[config.mk]
export PLATFORM = ihp-sg13g2
export DESIGN_NAME = dense_pe_sched
export DESIGN_NICKNAME = d
export VERILOG_FILES = /design/src/rtl/dense_pkg.sv /design/src/rtl/dense_pe_sched_wdog.sv /design/src/rtl/dense_pe_sched.sv
export SDC_FILE = /design/constraint.sdc
export NUM_CORES = 1
export LEC_CHECK = 0
export BUFFER_PORTS_ARGS = -buffer_cell sg13g2_buf_2
export CAP_MARGIN = 10
export CORE_UTILIZATION = 52
export CTS_CLUSTER_DIAMETER = 30
export CTS_CLUSTER_SIZE = 6
export DETAILED_ROUTE_END_ITERATION = 16
export PLACE_DENSITY = 0.78
export REMOVE_ABC_BUFFERS = 1
export SYNTH_ARGS = -nofsm -noshare
export SYNTH_HDL_FRONTEND = slang
export SYNTH_SLANG_ARGS = --single-unit
export TNS_END_PERCENT = 10
[constraint.sdc]
create_clock -name clk -period 1.6 [get_ports clk]
set_input_delay 0.16 -clock clk [delete_from_list [all_inputs] [get_ports clk]]
set_output_delay 0.16 -clock clk [all_outputs]
set_load 0.005 [all_outputs]
[src/rtl/dense_pkg.sv]
// Shared types and limits for the dense PE scheduler: FSM state encoding,
// tile/kernel bounds, default watchdog length and the configuration legality rule.
package dense_pkg;

  typedef enum logic [2:0] {
    S_IDLE  = 3'd0,
    S_CHECK = 3'd1,
    S_ISSUE = 3'd2,
    S_WAIT  = 3'd3,
    S_NEXT  = 3'd4,
    S_FIN   = 3'd5
  } state_t;

  localparam int MAX_TILE_W      = 32;
  localparam int MAX_K           = 3;
  localparam int TIMEOUT_CYC_DEF = 1024;

  // A tile is legal when the kernel fits the PE rows and the image,
  // the stride is non-zero and the image fits the tile buffer.
  function automatic logic cfg_legal(input logic [2:0] k,
                                     input logic [5:0] img_w,
                                     input logic [2:0] stride,
                                     input int         max_k);
    return (k != 3'd0) && (int'(k) <= max_k) && (stride != 3'd0) &&
           (img_w >= {3'b000, k}) && (int'(img_w) <= MAX_TILE_W);
  endfunction

endpackage

[src/rtl/dense_pe_sched_wdog.sv]
// WAIT-state watchdog for dense_pe_sched; exists only when
// DENSE_PE_SCHED_TIMEOUT_EN is defined.
`ifdef DENSE_PE_SCHED_TIMEOUT_EN
module dense_pe_sched_wdog #(
  parameter int TIMEOUT_CYC = dense_pkg::TIMEOUT_CYC_DEF
) (
  input  logic i_clk,
  input  logic i_reset,
  input  logic i_clear,
  input  logic i_count,
  output logic o_expired
);

  logic [15:0] r_cnt;

  // Cleared while issuing so every entry to WAIT starts a fresh window.
  always_ff @(posedge i_clk) begin
    if (i_reset || i_clear) begin
      r_cnt <= 16'd0;
    end else if (i_count && (r_cnt != 16'hFFFF)) begin
      r_cnt <= r_cnt + 16'd1;
    end
  end

  assign o_expired = i_count && (r_cnt == 16'(TIMEOUT_CYC - 1));

endmodule
`endif

[src/rtl/dense_pe_sched.sv]
// Dense PE row scheduler: walks output rows (iy) and kernel rows (ky), issuing
// one PE pass per (iy, ky). Define DENSE_PE_SCHED_TIMEOUT_EN to add the WAIT watchdog.
module dense_pe_sched #(
  parameter int IA_ROW_MEM_ADDR     = 6,
  parameter int WEIGHT_ROW_MEM_ADDR = 7,
  parameter int MAX_K               = dense_pkg::MAX_K
`ifdef DENSE_PE_SCHED_TIMEOUT_EN
  ,
  parameter int TIMEOUT_CYC         = dense_pkg::TIMEOUT_CYC_DEF
`endif
) (
  input  logic                           clk,
  input  logic                           reset,
  input  logic                           start,
  input  logic [2:0]                     K,
  input  logic [5:0]                     IMG_W,
  input  logic [7:0]                     OC,
  input  logic [2:0]                     STRIDE,
  output logic                           busy,
  output logic                           done,
  output logic                           err,
  output logic                           pe_start,
  input  logic                           pe_done,
  output logic [MAX_K-1:0]               ia_row_mem_activate,
  output logic [MAX_K-1:0]               weight_row_mem_activate,
  output logic [IA_ROW_MEM_ADDR-1:0]     ia_row_sel,
  output logic [WEIGHT_ROW_MEM_ADDR-1:0] weight_row_sel,
  output logic                           timeout
);

  import dense_pkg::*;

  state_t      r_state;
  state_t      w_next_state;
  logic [2:0]  r_k;
  logic [5:0]  r_img_w;
  logic [2:0]  r_stride;
  logic [7:0]  r_oc;
  logic [7:0]  r_iy;
  logic [7:0]  r_ky;
  logic        r_err;
  logic        w_err_set;
  logic        w_ky_last;
  logic        w_more_rows;
  logic        w_active;
  logic [7:0]  w_iy_next;
  logic [7:0]  w_row_sum;
  logic [MAX_K-1:0] w_onehot;
  logic        w_unused_oc;

  // 8-bit sums: iy + STRIDE + K stays below 32 + 7 + 7, so nothing wraps.
  assign w_iy_next   = r_iy + {5'b00000, r_stride};
  assign w_ky_last   = (r_ky == ({5'b00000, r_k} - 8'd1));
  assign w_more_rows = ((w_iy_next + {5'b00000, r_k}) <= {2'b00, r_img_w});
  assign w_row_sum   = r_iy + r_ky;
  assign w_onehot    = MAX_K'(1) << r_ky;
  assign w_active    = (r_state == S_ISSUE) || (r_state == S_WAIT);

  // OC travels with the tile but the scheduler never looks at it.
  assign w_unused_oc = ^r_oc;

`ifdef DENSE_PE_SCHED_TIMEOUT_EN
  logic r_timeout;
  logic w_to_set;
  logic w_wdog_expired;

  dense_pe_sched_wdog #(
    .TIMEOUT_CYC(TIMEOUT_CYC)
  ) u_wdog (
    .i_clk    (clk),
    .i_reset  (reset),
    .i_clear  (r_state == S_ISSUE),
    .i_count  (r_state == S_WAIT),
    .o_expired(w_wdog_expired)
  );

  assign timeout = r_timeout;
`else
  assign timeout = 1'b0;
`endif

  always_comb begin
    w_next_state = r_state;
    w_err_set    = 1'b0;
`ifdef DENSE_PE_SCHED_TIMEOUT_EN
    w_to_set     = 1'b0;
`endif
    case (r_state)
      S_IDLE:  if (start) w_next_state = S_CHECK;
      S_CHECK: begin
        if (cfg_legal(r_k, r_img_w, r_stride, MAX_K)) begin
          w_next_state = S_ISSUE;
        end else begin
          w_next_state = S_IDLE;
          w_err_set    = 1'b1;
        end
      end
      S_ISSUE: w_next_state = S_WAIT;
      S_WAIT: begin
        if (pe_done) begin
          w_next_state = S_NEXT;
`ifdef DENSE_PE_SCHED_TIMEOUT_EN
        end else if (w_wdog_expired) begin
          w_next_state = S_IDLE;
          w_to_set     = 1'b1;
`endif
        end
      end
      S_NEXT: begin
        if (!w_ky_last || w_more_rows) w_next_state = S_ISSUE;
        else                           w_next_state = S_FIN;
      end
      S_FIN:   w_next_state = S_IDLE;
      default: w_next_state = S_IDLE;
    endcase
  end

  always_ff @(posedge clk) begin
    if (reset) begin
      r_state  <= S_IDLE;
      r_k      <= 3'd0;
      r_img_w  <= 6'd0;
      r_stride <= 3'd0;
      r_oc     <= 8'd0;
      r_iy     <= 8'd0;
      r_ky     <= 8'd0;
      r_err    <= 1'b0;
`ifdef DENSE_PE_SCHED_TIMEOUT_EN
      r_timeout <= 1'b0;
`endif
    end else begin
      r_state <= w_next_state;
      r_err   <= w_err_set;
`ifdef DENSE_PE_SCHED_TIMEOUT_EN
      r_timeout <= w_to_set;
`endif
      if ((r_state == S_IDLE) && start) begin
        r_k      <= K;
        r_img_w  <= IMG_W;
        r_stride <= STRIDE;
        r_oc     <= OC;
      end
      if (r_state == S_CHECK) begin
        r_iy <= 8'd0;
        r_ky <= 8'd0;
      end
      if (r_state == S_NEXT) begin
        if (!w_ky_last) begin
          r_ky <= r_ky + 8'd1;
        end else begin
          r_ky <= 8'd0;
          r_iy <= w_iy_next;
        end
      end
    end
  end

  assign busy     = (r_state != S_IDLE);
  assign done     = (r_state == S_FIN);
  assign err      = r_err;
  assign pe_start = (r_state == S_ISSUE);

  assign ia_row_mem_activate     = w_active ? w_onehot : '0;
  assign weight_row_mem_activate = w_active ? w_onehot : '0;
  assign ia_row_sel              = w_active ? IA_ROW_MEM_ADDR'(w_row_sum) : '0;
  assign weight_row_sel          = w_active ? WEIGHT_ROW_MEM_ADDR'(r_ky) : '0;

endmodule

# Word-level counts from Yosys, hierarchy flattened
# Index checks and enable logic that the tools add are counted.
[totals]
register_bits = 32
inputBits = 24
elab_cells = 56
[classes]
add_sub_neg = 5
n_lt_le_gt_ge = 4
n_eq_ne = 8
n_shift = 1
mux = 15
n_bitwise = 1
reduce_logical = 15
[op_table]
columns = ["cell", "count"]
rows = [
  ["$mux 8", 6],
  ["$add 8x3->8", 2],
  ["$pmux 3 s5", 1],
  ["$mux 3", 4],
  ["$reduce_bool 3->1", 3],
  ["$add 8x1->8 const B", 1],
  ["$eq 8x8->1", 1],
  ["$le 8x6->1", 1],
  ["$shl 1x8->3 const A", 1],
  ["$mux 7", 1],
  ["$add 6x6->6", 1],
  ["$eq 3x2->1 const B", 2],
  ["$eq 3x3->1 const B", 2],
  ["$ge 6x3->1", 1],
  ["$le 6x6->1 const B", 1],
  ["$mux 6", 1],
  ["$logic_and 1x1->1", 5],
  ["$ne 2x2->1 const B", 2],
  ["$sub 3x1->4 const B", 1],
  ["$eq 3x1->1 const B", 1],
  ["$le 3x2->1 const B", 1],
  ["$logic_not 3->1", 1],
  ["$logic_or 1x1->1", 2],
  ["$mux 2", 1],
  ["other kinds (6)", 6],
]

# Longest topological paths before layout
# Gate-level depths: netlist of the first run.
[depth]
ltp_word = 7
mapped_depth = 11
ltp_nobuf = 9

# Worst setup path before layout of the first run
# No wires, ideal clock.
[synth_timing]
kind = "reg2reg"
start = "reg r_stride[1]"
end = "reg r_state[0]"
setup_time_ns = 0.138
arrival_ns = 1.376
path_slack_ns = 0.085
path_stages_with_launch = 11
path_buffers = 1
cell_sequence = "dfrbpq_1 buf_16 a22oi_1 o21ai_1 a22oi_1 nand3b_1 o21ai_1 nand2_1 a221oi_1 nor2b_1 a221oi_1"
[synth_via]
elab_chain_cells = 6
[synth_rtl]
columns = ["element", "line_no", "rtl"]
rows = [
  ["start: declaration", "dense_pe_sched.sv:37", "logic [2:0] r_stride;"],
  ["start signal: assignment", "dense_pe_sched.sv:123", "r_stride <= 3'd0;"],
  ["start signal: assignment", "dense_pe_sched.sv:140", "r_stride <= STRIDE;"],
  ["$add 8x3->8", "dense_pe_sched.sv:52", "assign w_iy_next = r_iy + {5'b00000, r_stride};"],
  ["$add 8x3->8", "dense_pe_sched.sv:54", "assign w_more_rows = ((w_iy_next + {5'b00000, r_k}) <= {2'b00, r_img_w});"],
  ["$le 8x6->1", "dense_pe_sched.sv:54", ""],
  ["$logic_or 1x1->1", "dense_pe_sched.sv:110", "if (!w_ky_last || w_more_rows) w_next_state = S_ISSUE;"],
  ["$mux 3", "dense_pe_sched.sv:110", ""],
  ["$pmux 3 s5", "dense_pe_sched.sv:88", "case (r_state)"],
  ["end signal: assignment", "dense_pe_sched.sv:132", "r_state <= w_next_state;"],
  ["end: declaration", "dense_pe_sched.sv:33", "state_t r_state;"],
]
# No other way between the ends.
# A chain may end at the register's enable or synchronous reset.

# Worst setup path after layout of the first run
[layout_timing]
start = "reg r_iy[1]"
end = "out ia_row_sel[5]"
[layout_via]
elab_chain_cells = 2
[layout_rtl]
columns = ["element", "line_no", "rtl"]
rows = [
  ["start: declaration", "dense_pe_sched.sv:39", "logic [7:0] r_iy;"],
  ["start signal: assignment", "dense_pe_sched.sv:152", "r_iy <= w_iy_next;"],
  ["$add 6x6->6", "dense_pe_sched.sv:55", "assign w_row_sum = r_iy + r_ky;"],
  ["$mux 6", "dense_pe_sched.sv:165", "assign ia_row_sel = w_active ? IA_ROW_MEM_ADDR'(w_row_sum) : '0;"],
  ["end: declaration", "dense_pe_sched.sv:26", "output logic [IA_ROW_MEM_ADDR-1:0] ia_row_sel,"],
]
# No other way between the ends.

==> metrics.txt, run 1 <==
RSZ-0062 raised after global routing=true; failing checks=negative setup slack; Crit. Startpoint=r_iy[1]$_SDFF_PP0_; Critical Path End Type=output pin; register area share after synthesis=35.10%; post-route DRC violation count=0; Max-cap violations=0; gr usage total=7.583%; reg2reg path depth=11; # diodes=0; Cell Area, Synth=about 4500 um^2; Critical Path End=ia_row_sel[5]; VDD IR max=0.002066 V; gr ovfl total=0; achievable frequency=around 0.6 GHz; period utilisation layout=104.8%; CTS tree=built; Pwr per Cell Area=321.5 nW/um^2; DRT iter0 DRCs=193; first-pass GRT wire length=14000 um; post-layout minimum cycle time=1677 ps; Tapcells=0; total CTS buffers=9; final setup vio count=3; Area growth syn-to-layout=18.32%; number of hold buffers added after cts=0; Synth Instances=337; die extent in x=127.7 um; routability cong.=about 0.47; top cell type's share of synthesized area=35.10%; CTS Buffer Depth=2; placed insts=418; Clk Latency, worst-skew pair=between 200 and 250 ps; synthesized area per cell=13.26 um^2; initial antenna violation count=0; crit-path max FO=6; WS Path Type=flip-flop to output pin; nets=459; pins over their slew limit=0; Power Total=0.001699 W; num rows=24; Syn. warnings=1; CTS sink cnt=32; Leak=208.7 nW; Buffers on Ports=38; routed wire length=8810 um; R2R Setup Slk=-40 ps; outcome=finished with violations; Synth area leaders=dfrbpq_1, a21oi_1, nand2_1; Fin. Hold Viols=0; Post-Layout Cell Count=around 430; Worst Path Required=~1400 ps; worst r2r src=r_iy[1]$_SDFF_PP0_; Worst Skew=6.106 ps; pin count of the biggest net entering global routing=9; DP Wirelength=6995 um; clock-pin slew of the registers on the worst-case setup and hold paths=40 ps; vias in the first global route=2367; Slew headroom=around 89%; die height=between 100 and 150 um; 1st-pass router iterations=4; antenna viol nets, final=0; core area=8361 um^2; Tightest Hold Check Type=primary input to flip-flop; area of the die=16300 um^2; via count=2465; CTS root buf=buf_4; Worst Tran Pin Value=~270 ps; CP Launch Type=flip-flop; worst setup margin=-76.98 ps; number of synthesized register bits=32; share of post-route cells with drive strength above 1=14.78%; pins over their fanout limit=0; CP arrival=1520 ps; # H-tree levels=3; num ports=48; Worst R2R End=r_state[0]$_SDFFE_PP0P_; DR vias/cell=between 5 and 6; WL/cell=20.35 um; Synth area leader=dfrbpq_1; Initial Utilization=53.43%; post-synthesis cell type count=32
==> through the flow <==
step	utilization [%]	worst slack, ps	instance area, um^2	TNS (ps)	hold slack (ps)
5_1_grt	63.22	-228.8	5285	-932.1	78.12
3_3_place_gp	60.26	-5.075	5039	-5.075	295.8
3_5_place_dp	60.26	-59.35	5039	-71.07	307.7
2_1_floorplan	-	43.22	4425	0	212.7
6_report	63.22	-76.98	5285	-141.2	91.71
4_1_cts	62.41	-73.55	5218	-181.4	80.89
==> cells in the mapped netlist (all sizes together) <==
library cell / number
a21o: 3
a21oi: 37
a221oi: 5
a22oi: 9
and2: 14
and3: 3
and4: 1
buf: 25
dfrbpq: 32
inv: 13
mux2: 1
nand2: 43
nand2b: 10
nand3: 11
nand3b: 7
nand4: 4
nor2: 36
nor2b: 6
nor3: 10
nor4: 5
o21ai: 26
or2: 3
or3: 5
tiehi: 1
tielo: 1
xnor2: 16
xor2: 10
==> registers in the layout, indices dropped and copies added (netlist names) <==
register / count
err: 1
r_img_w: 6
r_iy: 8
r_k: 3
r_ky: 8
r_state: 3
r_stride: 3
==> layer usage <==
metal / GRT usage, % / vias to the layer above / wire length (um)
Metal2: 20.41 / 1063 / 4699
Metal5: 0 / - / 41
Metal1: - / 1324 / -
Metal4: 0 / 4 / 448
Metal3: 11.06 / 74 / 3620
==> cell families after synthesis <==
family          count (synthesis)  share of synthesized area, %
compound gates                 80                         17.58
xor+xnor                       26                         8.449
buf+inv                        38                         7.555
flops                          32                         35.10
mux                             1                        0.4062
other cells                     2                        0.3250
simple gates                  158                         30.59
==> placed cells by master (no fill, tap or decap), types with 9 or more instances in the layout <==
cell type  Yosys  routed
nor3_1        10       9
buf_1         17      39
dfrbpq_1      32      28
a21oi_1       36      35
xor2_1        10      10
xnor2_1       16      16
inv_1         13      12
buf_2          4      40
and2_1        14      13
tiehi          1      32
nand2b_1      10      10
a22oi_1        9       9
buf_4          1      10
nand3_1       11      11
o21ai_1       26      26
nor2_1        36      34
nand2_1       43      42
==> how the worst min path moves through the flow <==
stage	from	end	slack, ps	cells past startpoint
after floorplan	reset	r_img_w[0]$_SDFFE_PP0P_	210	1
after global placement	r_ky[7]$_SDFFE_PP0P_	r_ky[7]$_SDFFE_PP0P_	300	2
after detailed placement	r_img_w[2]$_SDFFE_PP0P_	r_img_w[2]$_SDFFE_PP0P_	310	2
after CTS	reset	r_iy[7]$_SDFF_PP0_	80	2
after global routing	reset	r_iy[7]$_SDFF_PP0_	80	2
final	reset	r_iy[7]$_SDFF_PP0_	90	2
==> worst max-delay path, cell delays in order (launching register included) <==
cell and delay (ps):
dfrbpq_2 210, buf_8 90, a22oi_1 150, o21ai_1 110, a21o_1 180, a21oi_2 90
nor2_2 50, o21ai_1 80, nand2_1 70, xnor2_1 110, nor2_1 70, buf_2 90
==> power breakdown <==
group / internal [W] / switching, W
combinational: 0.0000713 / 0.000105
clock: 0.000205 / 0.000186
sequential: 0.00111 / 0.0000181
==> cell type report <==
type	count	area, um^2
repair buffers	81	684.0
fillers	477	3075
multi-input cells	265	2584
inverters	13	72.58
flip-flops and latches	32	1575
tie cells	33	239.5
clock buffers	9	130.6
==> what timing repair did <==
action,4_1_cts,5_1_grt
setup endpoints to repair,5,13
gates resized for setup,6,12
setup buffers,3,3
pin swaps,4,4
(Power assumes the default switching activity.)
==> inputs of run 2 (changes only) <==
--- a/config.mk
+++ b/config.mk
@@ -7,6 +7,7 @@
 export LEC_CHECK = 0
 export BUFFER_PORTS_ARGS = -buffer_cell sg13g2_buf_2
 export CAP_MARGIN = 10
+export CORE_MARGIN = 20
 export CORE_UTILIZATION = 52
 export CTS_CLUSTER_DIAMETER = 30
 export CTS_CLUSTER_SIZE = 6
==> run 2 against run 1 <==
The run still ends with negative setup slack unresolved. Via count is 4.3% higher. Clock skew is 1.3 ps higher. Largest power group unchanged. Flip-flop and latch count stayed put. Sequential power hardly changed. Global-route usage is 0.14 points lower. Count of clock-buffer cells in the layout stayed put. Clock power hardly changed.
==> metrics.txt, run 2 (synthesized netlist as in run 1, its figures left out) <==
crit path cell chain=buf_8 > a22oi_1 > buf_1 > buf_2 > buf_1 > buf_1 > buf_1 > buf_1 > buf_1 > buf_1 > nor2_2 > xnor2_1 > nor2_1 > buf_2; Top Layer Used=Metal5; WL Metal3=3905 um (+7.9%); DP Wirelength=7264 um (+3.9%); initial antenna violation count=0 (unchanged); biggest regs=r_iy (8), r_ky (8), r_img_w (6); 1st-pass router iterations=4 (unchanged); die height=132.7 um (+3.9%); CP Launch Type=flip-flop; post-route DRC violation count=0 (unchanged); Worst Path Required=1440 ps (about the same); share of post-route cells with drive strength above 1=16.15% (+1.4 points); Hold Slack=105.5 ps (+13.78 ps); Tapcells=0 (unchanged); Initial Utilization=55.75% (+2.3 points); area of the die=17610 um^2 (+8.0%); vias in the first global route=2497 (+5.5%); final setup vio count=5 (+2); via count=2572 (+4.3%); switching part of the total power=18.29% (+0.077 points); Critical Path End Type=output pin; crit-path max FO=5 (-1); post-layout minimum cycle time=1665 ps (-11.89 ps); CP top delay family=buffers and inverters; Leak=179.6 nW (-14%); Fin. Hold Viols=0 (unchanged); Int Power=0.001393 W (+0.25%); CTS Buffer Depth=2 (unchanged); WL/cell=20.91 um (+2.8%); VDD IR max=0.004721 V (+130%); leading cell types in the layout, fill and taps excluded=buf_1, buf_2, nand2_1; slowest CP cell=dfrbpq_2; max incr delay on CP=210 ps (about the same); pins over their slew limit=0 (unchanged); antenna viol nets, final=0 (unchanged); Worst Skew=7.422 ps (+1.316 ps); Pwr per Cell Area=311.7 nW/um^2 (-3.1%); worst setup margin=-65.09 ps (+11.89 ps); CTS root buf=buf_4; num rows=23 (-4.2%); Slew headroom=91.02% (+1.8 points); Logic pwr share=10.7% (+0.3 points); CP arrival=1510 ps (about the same); post-route core utilization=68.27% (+5.1 points); WS Path Type=flip-flop to output pin; failing checks=negative setup slack; DRT iter0 DRCs=195 (+1.0%); fill count=443 (-7.1%); achievable frequency=0.6006 GHz (+0.71%); # diodes=0 (unchanged); routed wire length=9451 um (+7.3%); CP dominant cell by count=buf_1; total CTS buffers=9 (unchanged); Switching Power=0.0003119 W (+0.77%); commonest non-fill, non-tap cell in the layout=buf_1; gr usage total=7.440% (-0.14 points); CTS sink cnt=32 (unchanged); Worst Tran Pin Value=225.2 ps (-45.32 ps); core area=8012 um^2 (-4.2%); routability cong.=0.5110 (+8.4%); sequential share of power=66.4% (-0.2 points); RSZ-0062 raised after global routing=true; Tightest Hold Check Type=primary input to flip-flop; die extent in x=132.7 um (+3.9%); WL Metal2=4987 um (+6.1%); Clk Latency, worst-skew pair=220 ps (about the same); Buffers on Ports=38 (unchanged); # H-tree levels=3 (unchanged); DR WL Metal4=529 um (+18%); first-pass GRT wire length=14900 um (+6.4%); num ports=48 (unchanged); period utilisation layout=104.1% (-0.74 points); Max-cap violations=0 (unchanged); pins over their fanout limit=0 (unchanged); gr ovfl total=0 (unchanged); CTS tree=built; nets=478 (+4.1%); outcome=finished with violations; clock share of power=23.0% (about the same); pin count of the biggest net entering global routing=9 (unchanged); clock-pin slew of the registers on the worst-case setup and hold paths=40 ps (about the same); Area growth syn-to-layout=22.46%; worst path buffer plus inverter count=10 (+8); DR vias/cell=5.690 (about the same)
-- run 2: changes by cell type in the layout (fill, tap and decap cells not counted), sizes merged --
cell,previous run,this run
buf,90,109
-- run 2: worst paths after layout --
check / start / endpoint / slack, ps / cells after the start
worst max register to register: r_iy[0]$_SDFF_PP0_ / r_state[0]$_SDFFE_PP0P_ / -50 / 11
worst min register to register: r_img_w[2]$_SDFFE_PP0P_ / r_img_w[2]$_SDFFE_PP0P_ / 310 / 2
worst min-delay path: IMG_W[3] / r_img_w[3]$_SDFFE_PP0P_ / 110 / 3
worst max-delay path: r_iy[1]$_SDFF_PP0_ / ia_row_sel[2] / -70 / 14
-- run 2: layout make-up --
type                            count  area [um^2]  area share (%)
Sequential cell                    32         1577           28.82
Tie cell                           33        239.5           4.378
Inverter                           13        72.58           1.327
Multi-Input combinational cell    265         2600           47.53
Timing Repair Buffer              100        851.0           15.56
Clock buffer                        9        130.6           2.388
-- run 2: through the flow --
step	setup WS, ps	TNS [ps]	instance area (um^2)	cells	total power (W)
global placement	-11.38	-13.63	5108	427	0.001310
floorplan	43.22	0	4425	343	0.001249
finish	-65.09	-174.3	5470	452	0.001705
global route	-203.5	-933.8	5470	452	0.001776
detailed placement	-87.38	-146.1	5108	427	0.001317
CTS	-34.50	-78.38	5427	452	0.001717
-- run 2: per-layer routing --
layer   GRT usage, %  vias to the layer above
Metal1             -                     1374
Metal3         10.91                       70
Metal5             0                        -
Metal2         20.01                     1124
Metal4             0                        4
-- run 2: power groups by stage --
stage / clock (W) / combinational (W) / sequential (W)
floorplan: 0 / 0.000109 / 0.00114
global placement: 0 / 0.000170 / 0.00114
detailed placement: 0 / 0.000175 / 0.00114
CTS: 0.000406 / 0.000180 / 0.00113
global route: 0.000437 / 0.000206 / 0.00113
finish: 0.000392 / 0.000182 / 0.00113
-- run 2: worst min-delay path, delay by kind of cell --
| kind | cells | cell delay, ps |
|---|---|---|
| AO/OA/AOI/OAI | 1 | 50 |
| buffers and inverters | 1 | 60 |
| AND/OR/NAND/NOR | 1 | 30 |
-- run 2: timing repair --
item	CTS	global route
hold buffers	0	0
gates resized for setup	14	12
setup buffers	16	0
pin swaps	15	6
hold endpoints to repair	0	0
endpoints found under the setup margin	5	14
==> inputs of run 3 (changes only) <==
--- a/config.mk
+++ b/config.mk
@@ -8,11 +8,11 @@
 export BUFFER_PORTS_ARGS = -buffer_cell sg13g2_buf_2
 export CAP_MARGIN = 10
 export CORE_MARGIN = 20
-export CORE_UTILIZATION = 52
+export CORE_UTILIZATION = 58
 export CTS_CLUSTER_DIAMETER = 30
 export CTS_CLUSTER_SIZE = 6
 export DETAILED_ROUTE_END_ITERATION = 16
-export PLACE_DENSITY = 0.78
+export PLACE_DENSITY = 0.83
 export REMOVE_ABC_BUFFERS = 1
 export SYNTH_ARGS = -nofsm -noshare
 export SYNTH_HDL_FRONTEND = slang
==> constraint.sdc (replaced) <==
create_clock -name clk -period 1.55 [get_ports clk]
set_input_delay 0.155 -clock clk [delete_from_list [all_inputs] [get_ports clk]]
set_output_delay 0.155 -clock clk [all_outputs]
set_load 0.005 [all_outputs]
==> run 3 against run 2 <==
The flow still finishes with violations (negative setup slack). First-iteration DRC count increased by 4.1%. Design area about the same. Combinational power increased by 7%. Setup slack got worse by 53 ps. Critical path depth decreased by 4. Global-route usage increased by 0.41 points. Count of clock-buffer cells in the layout unchanged. Register-to-register slack got worse by 70 ps. Largest cell class unchanged. Largest power group unchanged.
==> metrics.txt, run 3 (synthesized netlist as in run 1, its figures left out) <==
outcome=finished with violations; failing checks=negative setup slack; Hold Slack=99.84 ps (-5.652 ps); CTS root buf=buf_4; gr ovfl total=0 (unchanged); Tapcells=0 (unchanged); CP arrival=1760 ps (+250 ps); pin count of the biggest net entering global routing=9 (unchanged); achievable frequency=0.5995 GHz; worst setup margin=-118.0 ps (-52.90 ps); Power Total=0.001764 W (+3.5%); CTS tree=built; DP Wirelength=6960 um (-4.2%); final setup vio count=4 (-1); Worst Path Required=1640 ps (+200 ps); # H-tree levels=3 (unchanged); worst r2r src=r_stride[1]$_SDFFE_PP0P_; Worst Skew=5.733 ps (-1.689 ps); post-route core utilization=75.35% (+7.1 points); worst path buffer plus inverter count=1 (-9); Leak=139.1 nW (-23%); die height=127.8 um (-3.7%); nets=477 (-0.21%); Max-cap violations=0 (unchanged); Post-Layout Cell Count=451 (-0.22%); CP dominant cell by count=o21ai_1; RSZ-0062 raised after global routing=true; CP Launch Type=flip-flop; number of hold buffers added after cts=0 (unchanged); routed wire length=9036 um (-4.4%); Pwr per Cell Area=322.3 nW/um^2 (+3.4%); Slew headroom=89.97% (-1.0 points); HP Start=IMG_W[3]; leading cell types in the layout, fill and taps excluded=buf_1, nand2_1, buf_2; post-route DRC violation count=0 (unchanged); period utilisation layout=107.6%; Tightest Hold Check Type=primary input to flip-flop; vias in the first global route=2468 (-1.2%); share of post-route cells with drive strength above 1=15.08% (-1.1 points); core area=7265 um^2 (-9.3%); biggest regs=r_iy (8), r_ky (8), r_img_w (6); WL/cell=20.04 um (-4.2%); Clk Latency, worst-skew pair=220 ps (about the same); pins over their fanout limit=0 (unchanged); Critical Path End Type=flip-flop; 1st-pass router iterations=4 (unchanged); CP top delay family=compound AO/OA/AOI/OAI gates; num ports=48 (unchanged); initial antenna violation count=0 (unchanged); post-layout minimum cycle time=1668 ps; area of the die=16320 um^2 (-7.3%); WS Path Type=flip-flop to flip-flop; commonest non-fill, non-tap cell in the layout=buf_1; Worst Tran Pin Value=251.4 ps (+26.18 ps); CTS sink cnt=32 (unchanged); Area growth syn-to-layout=22.54% (about the same); Initial Utilization=61.49% (+5.7 points); CTS Buffer Depth=2 (unchanged); slowest CP cell=dfrbpq_2; DRT iter0 DRCs=203 (+4.1%); max incr delay on CP=230 ps (+20 ps); clock-pin slew of the registers on the worst-case setup and hold paths=40 ps (about the same); pins over their slew limit=0 (unchanged); crit path cell chain=a22oi_1 > o21ai_1 > buf_1 > nand4_1 > a21oi_2 > xor2_1 > or2_1 > nand3b_1 > o21ai_1 > a21oi_1; routability cong.=0.4839 (-5.3%); num rows=22 (-4.3%); gr usage total=7.848% (+0.41 points); VDD IR max=0.003275 V (-31%); antenna viol nets, final=0 (unchanged); first-pass GRT wire length=14480 um (-2.8%); Crit. Startpoint=r_stride[1]$_SDFFE_PP0P_; # diodes=0 (unchanged); Fin. Hold Viols=0 (unchanged); crit-path max FO=8 (+3); die extent in x=127.8 um (-3.7%); Buffers on Ports=38 (unchanged); via count=2563 (-0.35%); total CTS buffers=9 (unchanged); DR vias/cell=5.683 (-0.13%); placed insts=434 (+1.6%)
[run 3: worst reg2reg max path, delay by kind of cell (launching register included)]
kind	cells	stage delay, ps
buffers and inverters	1	120
DFF	1	230
xor gates and xnor gates	1	150
and+or+nand+nor	3	350
AOI/OAI and AO/OA	5	700
[run 3: layout make-up]
type | count | area (um^2)
multi-input cells | 265 | 2602
fillers | 346 | 1791
flip-flops and latches | 32 | 1575
repair buffers | 99 | 856.4
tie cells | 33 | 239.5
clock buffers | 9 | 130.6
inverters | 13 | 70.76
[run 3: metal layers]
layer   vias up  routed length (um)  global-route usage (%)
Metal5        -                   0                       0
Metal4        0                 439                       0
Metal3       61                3837                   11.48
Metal2     1140                4759                   21.12
Metal1     1362                   -                       -
[run 3: path summary, 6_finish.rpt]
kind / endpoint / slack, ps / cells after the start
hold reg to reg: r_img_w[2]$_SDFFE_PP0P_ / 320 / 2
setup / recovery: r_state[2]$_SDFFE_PP0P_ / -120 / 10
hold / removal: r_img_w[3]$_SDFFE_PP0P_ / 100 / 3
setup reg to reg: r_state[2]$_SDFFE_PP0P_ / -120 / 10
[run 3: per-stage QoR]
stage               area, um^2  worst slack (ps)  setup TNS [ps]
global placement          5158            -55.40          -121.5
floorplan                 4425            -6.781          -6.781
CTS                       5401            -79.32          -332.8
detailed placement        5158            -131.7          -387.0
finish                    5474            -118.0          -410.5
global route              5474            -239.9           -1223
[run 3: report_power, final]
part | switching, W | internal (W)
Clock | 0.000191 | 0.000212
Combinational | 0.000114 | 0.0000807
Sequential | 0.0000177 | 0.00115
[run 3: repair_timing]
action                     4_1_cts  5_1_grt
pin swaps                       10        4
setup endpoints to repair        5       18
resized for setup               10       11
setup buffers                    7        1
